$ cat config.mk
export PLATFORM = ihp-sg13g2
export DESIGN_NAME = pop_acc_thresh_flat
export DESIGN_NICKNAME = d
export VERILOG_FILES = /design/src/rtl/pop_acc_thresh_pkg.sv /design/src/rtl/pop_acc_thresh_if.sv /design/src/rtl/pop_acc_thresh_sat_add.sv /design/src/rtl/pop_acc_thresh.sv /design/src/flat_wrapper.sv
export SDC_FILE = /design/constraint.sdc
export NUM_CORES = 1
export LEC_CHECK = 0
export BUFFER_PORTS_ARGS = -buffer_cell sg13g2_buf_1
export CORE_MARGIN = 20
export CORE_UTILIZATION = 30
export CTS_CLUSTER_DIAMETER = 120
export DETAILED_ROUTE_END_ITERATION = 7
export PLACE_DENSITY = 0.45
export SLEW_MARGIN = 5
export SYNTH_ARGS = -nofsm -noshare
export SYNTH_HDL_FRONTEND = slang
export SYNTH_SLANG_ARGS = --single-unit
$ cat constraint.sdc
create_clock -name clk -period 2 [get_ports clk]
set_input_delay 0.4 -clock clk [delete_from_list [all_inputs] [get_ports clk]]
set_output_delay 0.4 -clock clk [all_outputs]
set_load 0.02 [all_outputs]
$ cat src/rtl/pop_acc_thresh_pkg.sv
// Shared types, default widths and width helpers for the
// popcount accumulate-and-threshold stage.
package pop_acc_pkg;

    typedef enum logic {
        ACC,
        HOLD
    } state_t;

    localparam int POP_W_DEF     = 10;
    localparam int ACC_W_DEF     = 16;
    localparam int BEATS_MAX_DEF = 64;

    function automatic int pop_width(input int pop_size);
        return $clog2(pop_size + 1);
    endfunction

    function automatic int cnt_width(input int beats_max);
        return $clog2(beats_max + 1);
    endfunction

endpackage

$ cat src/rtl/pop_acc_thresh_if.sv
// Popcount beat channel in, activation result channel out.
// master drives beats and accepts results; slave is the accumulator.
interface pop_acc_thresh_if
    import pop_acc_pkg::*;
#(
    parameter int POP_W = POP_W_DEF,
    parameter int ACC_W = ACC_W_DEF
);
    logic             pop_valid;
    logic             pop_ready;
    logic [POP_W-1:0] pop_in;
    logic             pop_last;
    logic [ACC_W-1:0] thr;
    logic             act_valid;
    logic             act_ready;
    logic             act_bit;
    logic [ACC_W-1:0] act_sum;
    logic             act_sat;
    logic             act_forced;

    modport master (
        output pop_valid, pop_in, pop_last, thr, act_ready,
        input  pop_ready, act_valid, act_bit, act_sum,
        input  act_sat, act_forced
    );

    modport slave (
        input  pop_valid, pop_in, pop_last, thr, act_ready,
        output pop_ready, act_valid, act_bit, act_sum,
        output act_sat, act_forced
    );

endinterface

$ cat src/rtl/pop_acc_thresh_sat_add.sv
// Saturating accumulator adder: a + zero-extended b, clamped
// to all-ones on carry out of ACC_W bits.
module pop_sat_add #(
    parameter int POP_W = 10,
    parameter int ACC_W = 16
) (
    input  logic [ACC_W-1:0] a,
    input  logic [POP_W-1:0] b,
    output logic [ACC_W-1:0] sum,
    output logic             ovf
);
    logic [ACC_W:0] raw;

    always_comb begin
        raw = {1'b0, a} + (ACC_W+1)'(b);
        ovf = raw[ACC_W];
        sum = ovf ? '1 : raw[ACC_W-1:0];
    end

endmodule

$ cat src/rtl/pop_acc_thresh.sv
// Accumulates per-chunk popcounts of one neuron, thresholds the
// group total and emits one activation bit plus the raw sum.
module pop_acc_thresh
    import pop_acc_pkg::*;
#(
    parameter int POP_W     = pop_width(576),
    parameter int ACC_W     = ACC_W_DEF,
    parameter int BEATS_MAX = BEATS_MAX_DEF
) (
    input  logic           clk,
    input  logic           rst_n,
    pop_acc_thresh_if.slave bus
);
    localparam int CNT_W = cnt_width(BEATS_MAX);

    state_t           state_q;
    state_t           state_d;
    logic [ACC_W-1:0] acc_q;
    logic [ACC_W-1:0] thr_q;
    logic [CNT_W-1:0] cnt_q;
    logic             sat_q;

    logic [ACC_W-1:0] add_sum;
    logic             add_ovf;
    logic [ACC_W-1:0] sum_now;
    logic [ACC_W-1:0] thr_now;
    logic [CNT_W-1:0] cnt_now;
    logic             sat_now;
    logic             first;
    logic             full;
    logic             pop_ready;
    logic             accept;
    logic             closing;

    logic             act_bit_q;
    logic [ACC_W-1:0] act_sum_q;
    logic             act_sat_q;
    logic             act_forced_q;

    pop_sat_add #(
        .POP_W(POP_W),
        .ACC_W(ACC_W)
    ) u_add (
        .a  (acc_q),
        .b  (bus.pop_in),
        .sum(add_sum),
        .ovf(add_ovf)
    );

    // A result waiting in HOLD only blocks beats while act_ready is low.
    assign pop_ready = rst_n & ((state_q == ACC) | bus.act_ready);
    assign accept    = bus.pop_valid & pop_ready;

    always_comb begin
        first   = (cnt_q == '0);
        sum_now = first ? ACC_W'(bus.pop_in) : add_sum;
        sat_now = ~first & (sat_q | add_ovf);
        thr_now = first ? bus.thr : thr_q;
        cnt_now = first ? CNT_W'(1) : cnt_q + 1'b1;
        full    = (cnt_now == CNT_W'(BEATS_MAX));
        closing = accept & (bus.pop_last | full);
    end

    always_comb begin
        state_d = state_q;
        unique case (state_q)
            ACC:     if (closing) state_d = HOLD;
            HOLD:    if (bus.act_ready & ~closing) state_d = ACC;
            default: state_d = ACC;
        endcase
    end

    always_ff @(posedge clk or negedge rst_n) begin
        if (!rst_n) state_q <= ACC;
        else        state_q <= state_d;
    end

    always_ff @(posedge clk or negedge rst_n) begin
        if (!rst_n) begin
            acc_q        <= '0;
            thr_q        <= '0;
            cnt_q        <= '0;
            sat_q        <= 1'b0;
            act_bit_q    <= 1'b0;
            act_sum_q    <= '0;
            act_sat_q    <= 1'b0;
            act_forced_q <= 1'b0;
        end else begin
            if (accept) begin
                thr_q <= thr_now;
                if (closing) begin
                    acc_q <= '0;
                    cnt_q <= '0;
                    sat_q <= 1'b0;
                end else begin
                    acc_q <= sum_now;
                    cnt_q <= cnt_now;
                    sat_q <= sat_now;
                end
            end
            if (closing) begin
                act_sum_q    <= sum_now;
                act_bit_q    <= (sum_now >= thr_now);
                act_sat_q    <= sat_now;
                act_forced_q <= full & ~bus.pop_last;
            end
        end
    end

    assign bus.pop_ready  = pop_ready;
    assign bus.act_valid  = (state_q == HOLD);
    assign bus.act_bit    = act_bit_q;
    assign bus.act_sum    = act_sum_q;
    assign bus.act_sat    = act_sat_q;
    assign bus.act_forced = act_forced_q;

endmodule

$ cat src/flat_wrapper.sv
// flat-port wrapper written by rule: the top's interface ports become plain ports
module pop_acc_thresh_flat import pop_acc_pkg::*;
#(
    parameter int POP_W     = pop_width(576),
    parameter int ACC_W     = ACC_W_DEF,
    parameter int BEATS_MAX = BEATS_MAX_DEF
)
  (clk, rst_n, bus_pop_valid, bus_pop_in, bus_pop_last, bus_thr, bus_act_ready, bus_pop_ready, bus_act_valid, bus_act_bit, bus_act_sum, bus_act_sat, bus_act_forced);
  pop_acc_thresh_if #(.POP_W(POP_W), .ACC_W(ACC_W)) bus_i ();
  input  logic clk;
  input  logic rst_n;
  input wire logic [$bits(bus_i.pop_valid)-1:0] bus_pop_valid;
  input wire logic [$bits(bus_i.pop_in)-1:0] bus_pop_in;
  input wire logic [$bits(bus_i.pop_last)-1:0] bus_pop_last;
  input wire logic [$bits(bus_i.thr)-1:0] bus_thr;
  input wire logic [$bits(bus_i.act_ready)-1:0] bus_act_ready;
  output wire logic [$bits(bus_i.pop_ready)-1:0] bus_pop_ready;
  output wire logic [$bits(bus_i.act_valid)-1:0] bus_act_valid;
  output wire logic [$bits(bus_i.act_bit)-1:0] bus_act_bit;
  output wire logic [$bits(bus_i.act_sum)-1:0] bus_act_sum;
  output wire logic [$bits(bus_i.act_sat)-1:0] bus_act_sat;
  output wire logic [$bits(bus_i.act_forced)-1:0] bus_act_forced;
  assign bus_i.pop_valid = bus_pop_valid;
  assign bus_i.pop_in = bus_pop_in;
  assign bus_i.pop_last = bus_pop_last;
  assign bus_i.thr = bus_thr;
  assign bus_i.act_ready = bus_act_ready;
  assign bus_pop_ready = bus_i.pop_ready;
  assign bus_act_valid = bus_i.act_valid;
  assign bus_act_bit = bus_i.act_bit;
  assign bus_act_sum = bus_i.act_sum;
  assign bus_act_sat = bus_i.act_sat;
  assign bus_act_forced = bus_i.act_forced;
  pop_acc_thresh #(.POP_W(POP_W), .ACC_W(ACC_W), .BEATS_MAX(BEATS_MAX)) u_core (.clk(clk), .rst_n(rst_n), .bus(bus_i));
endmodule
==> results.cfg, run 1 <==
[status]
outcome = complete, but fails checks
violations = fanout limit, setup timing

[layout]
seq_area_um2 = 2940
drive_above_1_share_pct = 6.70
fin_nets = 730
diodes = 0
design_area_um2 = 9330
multiInputGateArea_um2 = 3980
layout_common_cells = buf_1 (190), o21ai_1 (76), nand2_1 (63)
syn_to_final_growth_pct = 24.5
fill_cells = 1602
final_cell_count_no_fill = 701
final_common_cell = buf_1

[floorplan]
dieArea_um2 = 39200
taps = 0
rows = 41
start_util_pct = 30.7
die_y_um = 198
die_w_um = 198
core_um2 = 24400
ios = 52

[yosys]
synth.net_count = 548
yosysSeqAreaShare_pct = 39.2
synthFlopType = dfrbpq_1
ys_warn_count = 1
ys_seq_elements = 60
ys_types = 34
syn_area_um2 = 7490
postSynthCellCount = 517
syn_avg_cell_area_um2 = 14.5

[timing]
fin_worst_skew_ns = 0.0134
setup_viol = 1
drv_fanout = 1
fmax_mhz = 490
worstMarginPinSlew_ns = 0.289
worst_slack_ns = -0.0410
setup_tns_ns = -0.0410
slew_violations = 0
fin_crit_sh_pct = 102
rsz0062_at_grt = yes
final-hold-violation-count = 0
period_needed_ns = 2.04
relSlewSlack_pct = 88.5

[setup_path]
critPathCaptureType = flip-flop
critPathRequiredTime_ns = 2.14
startpoint_type = input port
path_max_fanout = 8
r2r_setup_slack_ns = -0.03
critPathArrivalTime_ns = 2.18
reg2reg_from = u_core.acc_q[1]$_DFFE_PN0P_
worstSetupPathType = input port to flip-flop
r2r_cells = 14
timing.rr.end = u_core.bus.act_bit$_DFFE_PN0P_

[place]
hpwl_um = 14400
portBuffers = 51
place_area_um2 = 8470
gp_congestion = 0.495
place_inst = 673

[cts]
root_buffer = buf_8
cts.sinks = 60
clk_latency_ns = 0.30
cts_tree = built
numCtsBuffers = 17
cts_buffer_depth = 2
clk_pin_slew_worst_paths_ns = 0.03
htreeDepth = 4

[routing]
metal3_wirelength_um = 8610
wirelength_um = 18000
drcViolationCount = 0
metal2_length_um = 9180
wl_per_cell_um = 25.7
first_iter_violations = 170
routed_via_density = 6.08
wl_metal4_um = 215
firstDrtPassIters = 5
drtAntennaViolNets = 0
vias = 4262

[power_and_ir_drop]
ir_worst_vdd_mv = 6.81
power_uw = 5260
powerDensity_nw_per_um2 = 564
p_leak_uw = 0.986

[hold_path]
hold_depth = 2
hold_end = u_core.bus.act_sum[8]$_DFFE_PN0P_
worstHoldPathType = flip-flop to flip-flop
hold_start = u_core.bus.act_sum[8]$_DFFE_PN0P_

[global_routing]
grt_util_all_layers_pct = 6.30
grt_pass1_wl_um = 28300
antenna_found_initial = 0
grt.overflow.total = 0
grt_pass1_vias = 4396
grt_max_degree = 17

[flow_run]
drv_cap = 0
registers in the layout, summed over array words and instances, names as in the netlist:
name / flops
u_core.thr_q: 16
u_core.bus.act_forced: 1
u_core.acc_q: 16
u_core.cnt_q: 7
u_core.bus.act_sat: 1
u_core.bus.act_sum: 16
u_core.sat_q: 1
u_core.bus.act_bit: 1
u_core.bus.act_valid: 1
synthesized netlist by cell type, drive strengths merged, types with 6 or more instances:
master | instances | area share (%)
a21o | 12 | 2.0
a21oi | 39 | 4.7
a221oi | 14 | 2.7
a22oi | 10 | 1.4
and2 | 13 | 1.6
buf | 40 | 6.7
dfrbpq | 60 | 39
inv | 21 | 1.6
mux2 | 23 | 5.6
nand2 | 63 | 6.1
nand2b | 13 | 1.6
nand3 | 29 | 3.5
nand3b | 6 | 1.0
nor2 | 39 | 3.8
nor2b | 7 | 0.90
nor3 | 15 | 1.8
nor4 | 7 | 1.2
o21ai | 76 | 9.2
xnor2 | 9 | 1.7
cell type report:
cell class | instances | area share [%]
multi-input combinational | 396 | 42.7
timing repair buffer | 203 | 16.2
clock inverter | 4 | 0.233
inverter | 21 | 1.24
clock buffer | 17 | 8.03
sequential | 60 | 31.6
cells by family (layout without fill, tap and decap cells):
family | count (synthesis) | in the layout | share of synthesized area (%)
simple gates | 209 | 209 | 24.3
compound gates | 151 | 151 | 20.1
buf+inv | 61 | 245 | 8.26
flops | 60 | 60 | 39.2
mux | 23 | 23 | 5.57
xor+xnor | 13 | 13 | 2.52
per-stage QoR:
step,hold WS [ns],worst slack (ns),util (%)
6_report,0.282,-0.0410,38.2
5_1_grt,0.290,-0.228,38.2
4_1_cts,0.282,0.00461,38.0
3_5_place_dp,0.274,-0.323,34.7
3_3_place_gp,0.274,-0.308,34.7
2_1_floorplan,0.263,-0.0495,-
repair_timing:
item,CTS,global route
pin swaps,7,8
endpoints found under the setup margin,1,7
setup buffers,5,3
hold buffers,0,0
resized for setup,3,7
critical path: stages:
cell	delay (ns)
buf_1	0.08
a22oi_1	0.14
nor4_2	0.13
o21ai_1	0.14
buf_1	0.10
a221oi_1	0.19
buf_8	0.14
nor2_2	0.06
buf_2	0.11
buf_1	0.07
a21o_1	0.12
a221oi_1	0.15
o21ai_1	0.08
a21o_1	0.13
a221oi_1	0.15
power breakdown:
| part | internal [uW] | switching (uW) | total, uW |
|---|---|---|---|
| Sequential | 2030 | 146 | 2180 |
| Combinational | 645 | 772 | 1420 |
| Clock | 1200 | 468 | 1670 |
worst max path at each step:
stage,slack (ns),endpoint,depth (start not counted),startpoint
floorplan,-0.05,u_core.bus.act_bit$_DFFE_PN0P_,13,bus_pop_in[2]
global placement,-0.31,u_core.bus.act_bit$_DFFE_PN0P_,13,bus_pop_in[4]
detailed placement,-0.32,u_core.bus.act_bit$_DFFE_PN0P_,14,bus_pop_in[4]
CTS,0.005,u_core.bus.act_bit$_DFFE_PN0P_,12,u_core.acc_q[6]$_DFFE_PN0P_
global route,-0.23,u_core.bus.act_bit$_DFFE_PN0P_,14,u_core.acc_q[4]$_DFFE_PN0P_
finish,-0.04,u_core.bus.act_bit$_DFFE_PN0P_,15,bus_pop_in[1]
per-layer routing:
| layer | track usage, % | part of all wire [%] | vias up |
|---|---|---|---|
| Metal1 | - | - | 2224 |
| Metal2 | 14.8 | 51 | 1993 |
| Metal3 | 10.8 | 48 | 45 |
| Metal4 | 0 | 1.2 | 0 |
| Metal5 | 0 | 0 | - |
Note: power is estimated with default switching activity, not from simulation.
==> inputs of run 2 (changes only) <==
--- a/config.mk
+++ b/config.mk
@@ -10,7 +10,7 @@
 export CORE_UTILIZATION = 30
 export CTS_CLUSTER_DIAMETER = 120
 export DETAILED_ROUTE_END_ITERATION = 7
-export PLACE_DENSITY = 0.45
+export PLACE_DENSITY = 0.43
 export SLEW_MARGIN = 5
 export SYNTH_ARGS = -nofsm -noshare
 export SYNTH_HDL_FRONTEND = slang
==> constraint.sdc (replaced) <==
create_clock -name clk -period 2.4 [get_ports clk]
set_input_delay 0.48 -clock clk [delete_from_list [all_inputs] [get_ports clk]]
set_output_delay 0.48 -clock clk [all_outputs]
set_load 0.02 [all_outputs]
==> results.cfg, run 2 (same netlist as run 1, synthesis figures left out) <==
[status]
outcome = complete, but fails checks
violations = fanout limit

[timing]
fmax_mhz = 463
worst_hold_slack_ns = 0.279
setup_viol = 0
worstMarginPinSlew_ns = 0.282
relSlewSlack_pct = 88.7
final-hold-violation-count = 0
slew_violations = 0
fin_worst_skew_ns = 0.00908
period_needed_ns = 2.16
worst_slack_ns = 0.239
drv_fanout = 1
fin_crit_sh_pct = 90.1
rsz0062_at_grt = no

[routing]
drtAntennaViolNets = 0
wirelength_um = 17400
routed_via_density = 6.32
wl_per_cell_um = 27.6
metal3_wirelength_um = 8180
firstDrtPassIters = 5
top_layer_used = Metal5
metal2_length_um = 8860
drcViolationCount = 0
first_iter_violations = 188
wl_metal4_um = 340
vias = 3977

[layout]
design_area_um2 = 8740
drive_above_1_share_pct = 5.25
final_common_cell = buf_1
fill_cells = 1631
final_util_pct = 35.8
diodes = 0
syn_to_final_growth_pct = 16.7
fin_nets = 658
layout_common_cells = buf_1 (120), o21ai_1 (76), nand2_1 (63)

[floorplan]
dieArea_um2 = 39200
core_um2 = 24400
taps = 0
die_y_um = 198
start_util_pct = 30.7
rows = 41
ios = 52
die_w_um = 198

[global_routing]
grt_pass1_wl_um = 26500
grt_max_degree = 17
grt_util_all_layers_pct = 6.10
grt.overflow.total = 0
grt_pass1_vias = 4053
antenna_found_initial = 0

[place]
place_area_um2 = 7970
gp_congestion = 0.497
place_ws_ns = -0.0435
hpwl_um = 13900
portBuffers = 51

[cts]
clk_latency_ns = 0.30
hold_buffers = 0
cts_resized = 0
numCtsBuffers = 17
postCtsSetupBuffers = 0
cts.sinks = 60
cts_buffer_depth = 2
root_buffer = buf_8
clk_pin_slew_worst_paths_ns = 0.03
htreeDepth = 4
cts_tree = built

[power_and_ir_drop]
ir_worst_vdd_mv = 17.6
p_leak_uw = 1.02
powerDensity_nw_per_um2 = 488

[setup_path]
path_max_fanout = 7
startpoint_type = flip-flop
critPathArrivalTime_ns = 2.32
r2r_cells = 14
critPathCaptureType = flip-flop
critPathRequiredTime_ns = 2.55
worstSetupPathType = flip-flop to flip-flop

[hold_path]
hold_depth = 2
worstHoldPathType = flip-flop to flip-flop

[flow_run]
drv_cap = 0
-- run 2: cell count changes in the layout (fill, tap and decap cells not counted), moves of 2 or more --
cell      delta
dfrbpq_1     +3
nor2_2       -4
nor4_2       -2
a21oi_1      +2
nor2_1       +4
buf_1       -70
a21oi_2      -2
nor4_1       +2
buf_2        -2
dfrbpq_2     -3
-- run 2: worst paths after layout --
kind,startpoint,to,slack (ns)
min in group asynchronous,rst_n,u_core.acc_q[14]$_DFFE_PN0P_,0.65
setup / recovery,u_core.acc_q[4]$_DFFE_PN0P_,u_core.bus.act_bit$_DFFE_PN0P_,0.24
hold reg to reg,u_core.bus.act_sum[4]$_DFFE_PN0P_,u_core.bus.act_sum[4]$_DFFE_PN0P_,0.28
hold / removal,u_core.bus.act_sum[4]$_DFFE_PN0P_,u_core.bus.act_sum[4]$_DFFE_PN0P_,0.28
max in group asynchronous,rst_n,u_core.acc_q[4]$_DFFE_PN0P_,0.98
setup reg to reg,u_core.acc_q[4]$_DFFE_PN0P_,u_core.bus.act_bit$_DFFE_PN0P_,0.24
-- run 2: per-stage QoR --
step	setup TNS (ns)	cells	power, uW
2_1_floorplan	0	517	2600
3_3_place_gp	0	608	2870
3_5_place_dp	-0.0435	608	2870
4_1_cts	0	629	4310
5_1_grt	0	629	4490
6_report	0	629	4260
-- run 2: metal layers --
layer / GRT usage (%) / vias to the layer above
Metal2: 14.3 / 1819
Metal4: 0.0683 / 2
Metal3: 10.4 / 69
Metal1: - / 2087
Metal5: 0 / -
-- run 2: layout make-up --
class	count	area, um2	share of cell area [%]
clock buffers	17	749	8.57
clock inverters	4	21.8	0.249
inverters	21	116	1.33
multi-input cells	396	3930	45.0
flip-flops and latches	60	2940	33.6
repair buffers	131	985	11.3
-- run 2: worst max-delay path: stages (launching register included) --
cell and delay [ns]:
dfrbpq_1 0.26, inv_1 0.11, a221oi_1 0.21, o21ai_1 0.19, a221oi_1 0.20, buf_2 0.16
buf_8 0.10, buf_1 0.12, o21ai_1 0.07, nand2_1 0.05, o21ai_1 0.07, a21oi_1 0.10
o21ai_1 0.10, a21o_1 0.13, a221oi_1 0.15
-- run 2: power by group --
group	internal (uW)	switching, uW
logic	454	576
clock network	1000	400
registers	1690	142
total	3140	1120
==> inputs of run 3 (changes only) <==
--- a/config.mk
+++ b/config.mk
@@ -10,7 +10,7 @@
 export CORE_UTILIZATION = 30
 export CTS_CLUSTER_DIAMETER = 120
 export DETAILED_ROUTE_END_ITERATION = 7
-export PLACE_DENSITY = 0.43
+export PLACE_DENSITY = 0.45
 export SLEW_MARGIN = 5
 export SYNTH_ARGS = -nofsm -noshare
 export SYNTH_HDL_FRONTEND = slang
==> constraint.sdc (replaced) <==
create_clock -name clk -period 1.98 [get_ports clk]
set_input_delay 0.396 -clock clk [delete_from_list [all_inputs] [get_ports clk]]
set_output_delay 0.396 -clock clk [all_outputs]
set_load 0.02 [all_outputs]
==> results.cfg, run 3 (same netlist as run 1, synthesis figures left out) <==
[status]
outcome = complete, but fails checks
violations = fanout limit, setup timing

[floorplan]
ios = 52
die_y_um = 198
rows = 41
dieArea_um2 = 39200
die_w_um = 198
core_um2 = 24400
start_util_pct = 30.7
taps = 0

[setup_path]
reg2reg_from = u_core.acc_q[3]$_DFFE_PN0P_
r2r_cells = 14
timing.rr.end = u_core.bus.act_bit$_DFFE_PN0P_
startpoint_type = flip-flop
critPathArrivalTime_ns = 2.15
critPathRequiredTime_ns = 2.14
path_max_fanout = 5
startpoint = u_core.acc_q[3]$_DFFE_PN0P_
worstSetupPathType = flip-flop to flip-flop
critPathCaptureType = flip-flop
cp-endpoint = u_core.bus.act_bit$_DFFE_PN0P_
r2r_setup_slack_ns = -0.01

[place]
place_inst = 671
portBuffers = 51
gp_congestion = 0.495
hpwl_um = 14600

[cts]
cts_tree = built
root_buffer = buf_8
numCtsBuffers = 17
clk_latency_ns = 0.30
cts_buffer_depth = 2
clk_pin_slew_worst_paths_ns = 0.03
hold_buffers = 0
cts.sinks = 60
htreeDepth = 4

[power_and_ir_drop]
internal_power_uw = 3920
powerDensity_nw_per_um2 = 567
ir_worst_vdd_mv = 11.4
p_switching_uw = 1410
p_leak_uw = 0.977
pwr-share-comb_pct = 27.0
p_clk_share_pct = 31.7
switching_share_pct = 26.5
power_uw = 5330
seq_power_share_pct = 41.4

[global_routing]
grt.overflow.total = 0
grt_pass1_wl_um = 28600
grt_max_degree = 17
grt_pass1_vias = 4461
grt_util_all_layers_pct = 6.40
antenna_found_initial = 0

[timing]
worst_hold_slack_ns = 0.283
setup_viol = 1
fin_worst_skew_ns = 0.0135
fmax_mhz = 501
setup_tns_ns = -0.0149
rsz0062_at_grt = yes
slew_violations = 0
fin_crit_sh_pct = 101
final-hold-violation-count = 0
relSlewSlack_pct = 89.1
period_needed_ns = 1.99
worst_slack_ns = -0.0149
worstMarginPinSlew_ns = 0.273
drv_fanout = 1

[routing]
drtAntennaViolNets = 0
drcViolationCount = 0
routed_via_density = 6.09
wirelength_um = 18200
first_iter_violations = 164
vias = 4295
wl_per_cell_um = 25.8
firstDrtPassIters = 4

[hold_path]
hold_depth = 2
worstHoldPathType = flip-flop to flip-flop

[layout]
final_common_cell = buf_1
syn_to_final_growth_pct = 25.4
diodes = 0
fill_cells = 1633
layout_common_cells = buf_1 (191), o21ai_1 (76), nand2_1 (62)
final_cell_count_no_fill = 705
seq_area_um2 = 2940
fin_nets = 734
multiInputGateArea_um2 = 3990
drive_above_1_share_pct = 7.09

[flow_run]
drv_cap = 0
[run 3: worst max-delay path, stage by stage (launching register included)]
cell and delay [ns]:
dfrbpq_1 0.20, a21o_1 0.13, buf_1 0.10, a21oi_1 0.15
nand3_1 0.18, nand2_1 0.12, buf_1 0.11, nor4_2 0.05
a221oi_1 0.21, buf_1 0.12, nor2_1 0.03, a221oi_1 0.09
o21ai_1 0.10, a21o_1 0.14, a221oi_1 0.12
[run 3: final cells by class]
cell class,instances,share of cell area [%]
Multi-Input combinational cell,396,42.5
Sequential cell,60,31.3
Timing Repair Buffer,207,16.7
Clock buffer,17,7.98
Inverter,21,1.24
Clock inverter,4,0.232
[run 3: routing by layer]
metal	GRT usage [%]	vias to the layer above	wire length, um
Metal5	0	-	12
Metal4	0.0455	4	370
Metal3	10.9	90	8530
Metal2	15.1	1958	9250
Metal1	-	2243	-
[run 3: how the worst min path moves through the flow]
stage                                        from                            endpoint  slack (ns)
2_1_floorplan         u_core.cnt_q[6]$_DFFE_PN0P_         u_core.cnt_q[6]$_DFFE_PN0P_        0.26
3_3_place_gp   u_core.bus.act_sum[14]$_DFFE_PN0P_  u_core.bus.act_sum[14]$_DFFE_PN0P_        0.27
3_5_place_dp   u_core.bus.act_sum[12]$_DFFE_PN0P_  u_core.bus.act_sum[12]$_DFFE_PN0P_        0.28
4_1_cts                             bus_act_ready      u_core.bus.act_valid$_DFF_PN0_        0.28
5_1_grt                               bus_thr[10]        u_core.thr_q[10]$_DFFE_PN0P_        0.27
6_report       u_core.bus.act_sum[12]$_DFFE_PN0P_  u_core.bus.act_sum[12]$_DFFE_PN0P_        0.28
[run 3: repair_timing]
action,in CTS,in global routing
setup endpoints to repair,1,10
setup buffers,13,1
gates resized for setup,7,5
pin swaps,15,8
[run 3: through the flow]
stage	util, %	worst slack [ns]	cell area [um2]
after global placement	34.7	-0.308	8460
final	38.5	-0.0149	9390
after floorplan	-	-0.0655	7520
after global routing	38.5	-0.155	9390
after CTS	38.4	-0.0521	9370
after detailed placement	34.7	-0.361	8460
[run 3: power by group through the flow]
stage                     clock network, uW  logic (uW)  registers [uW]
after detailed placement                  0        1410            2220
after floorplan                           0         952            2200
after global placement                    0        1400            2210
after global routing                   1770        1600            2230
after CTS                              1720        1430            2200
final                                  1690        1440            2200
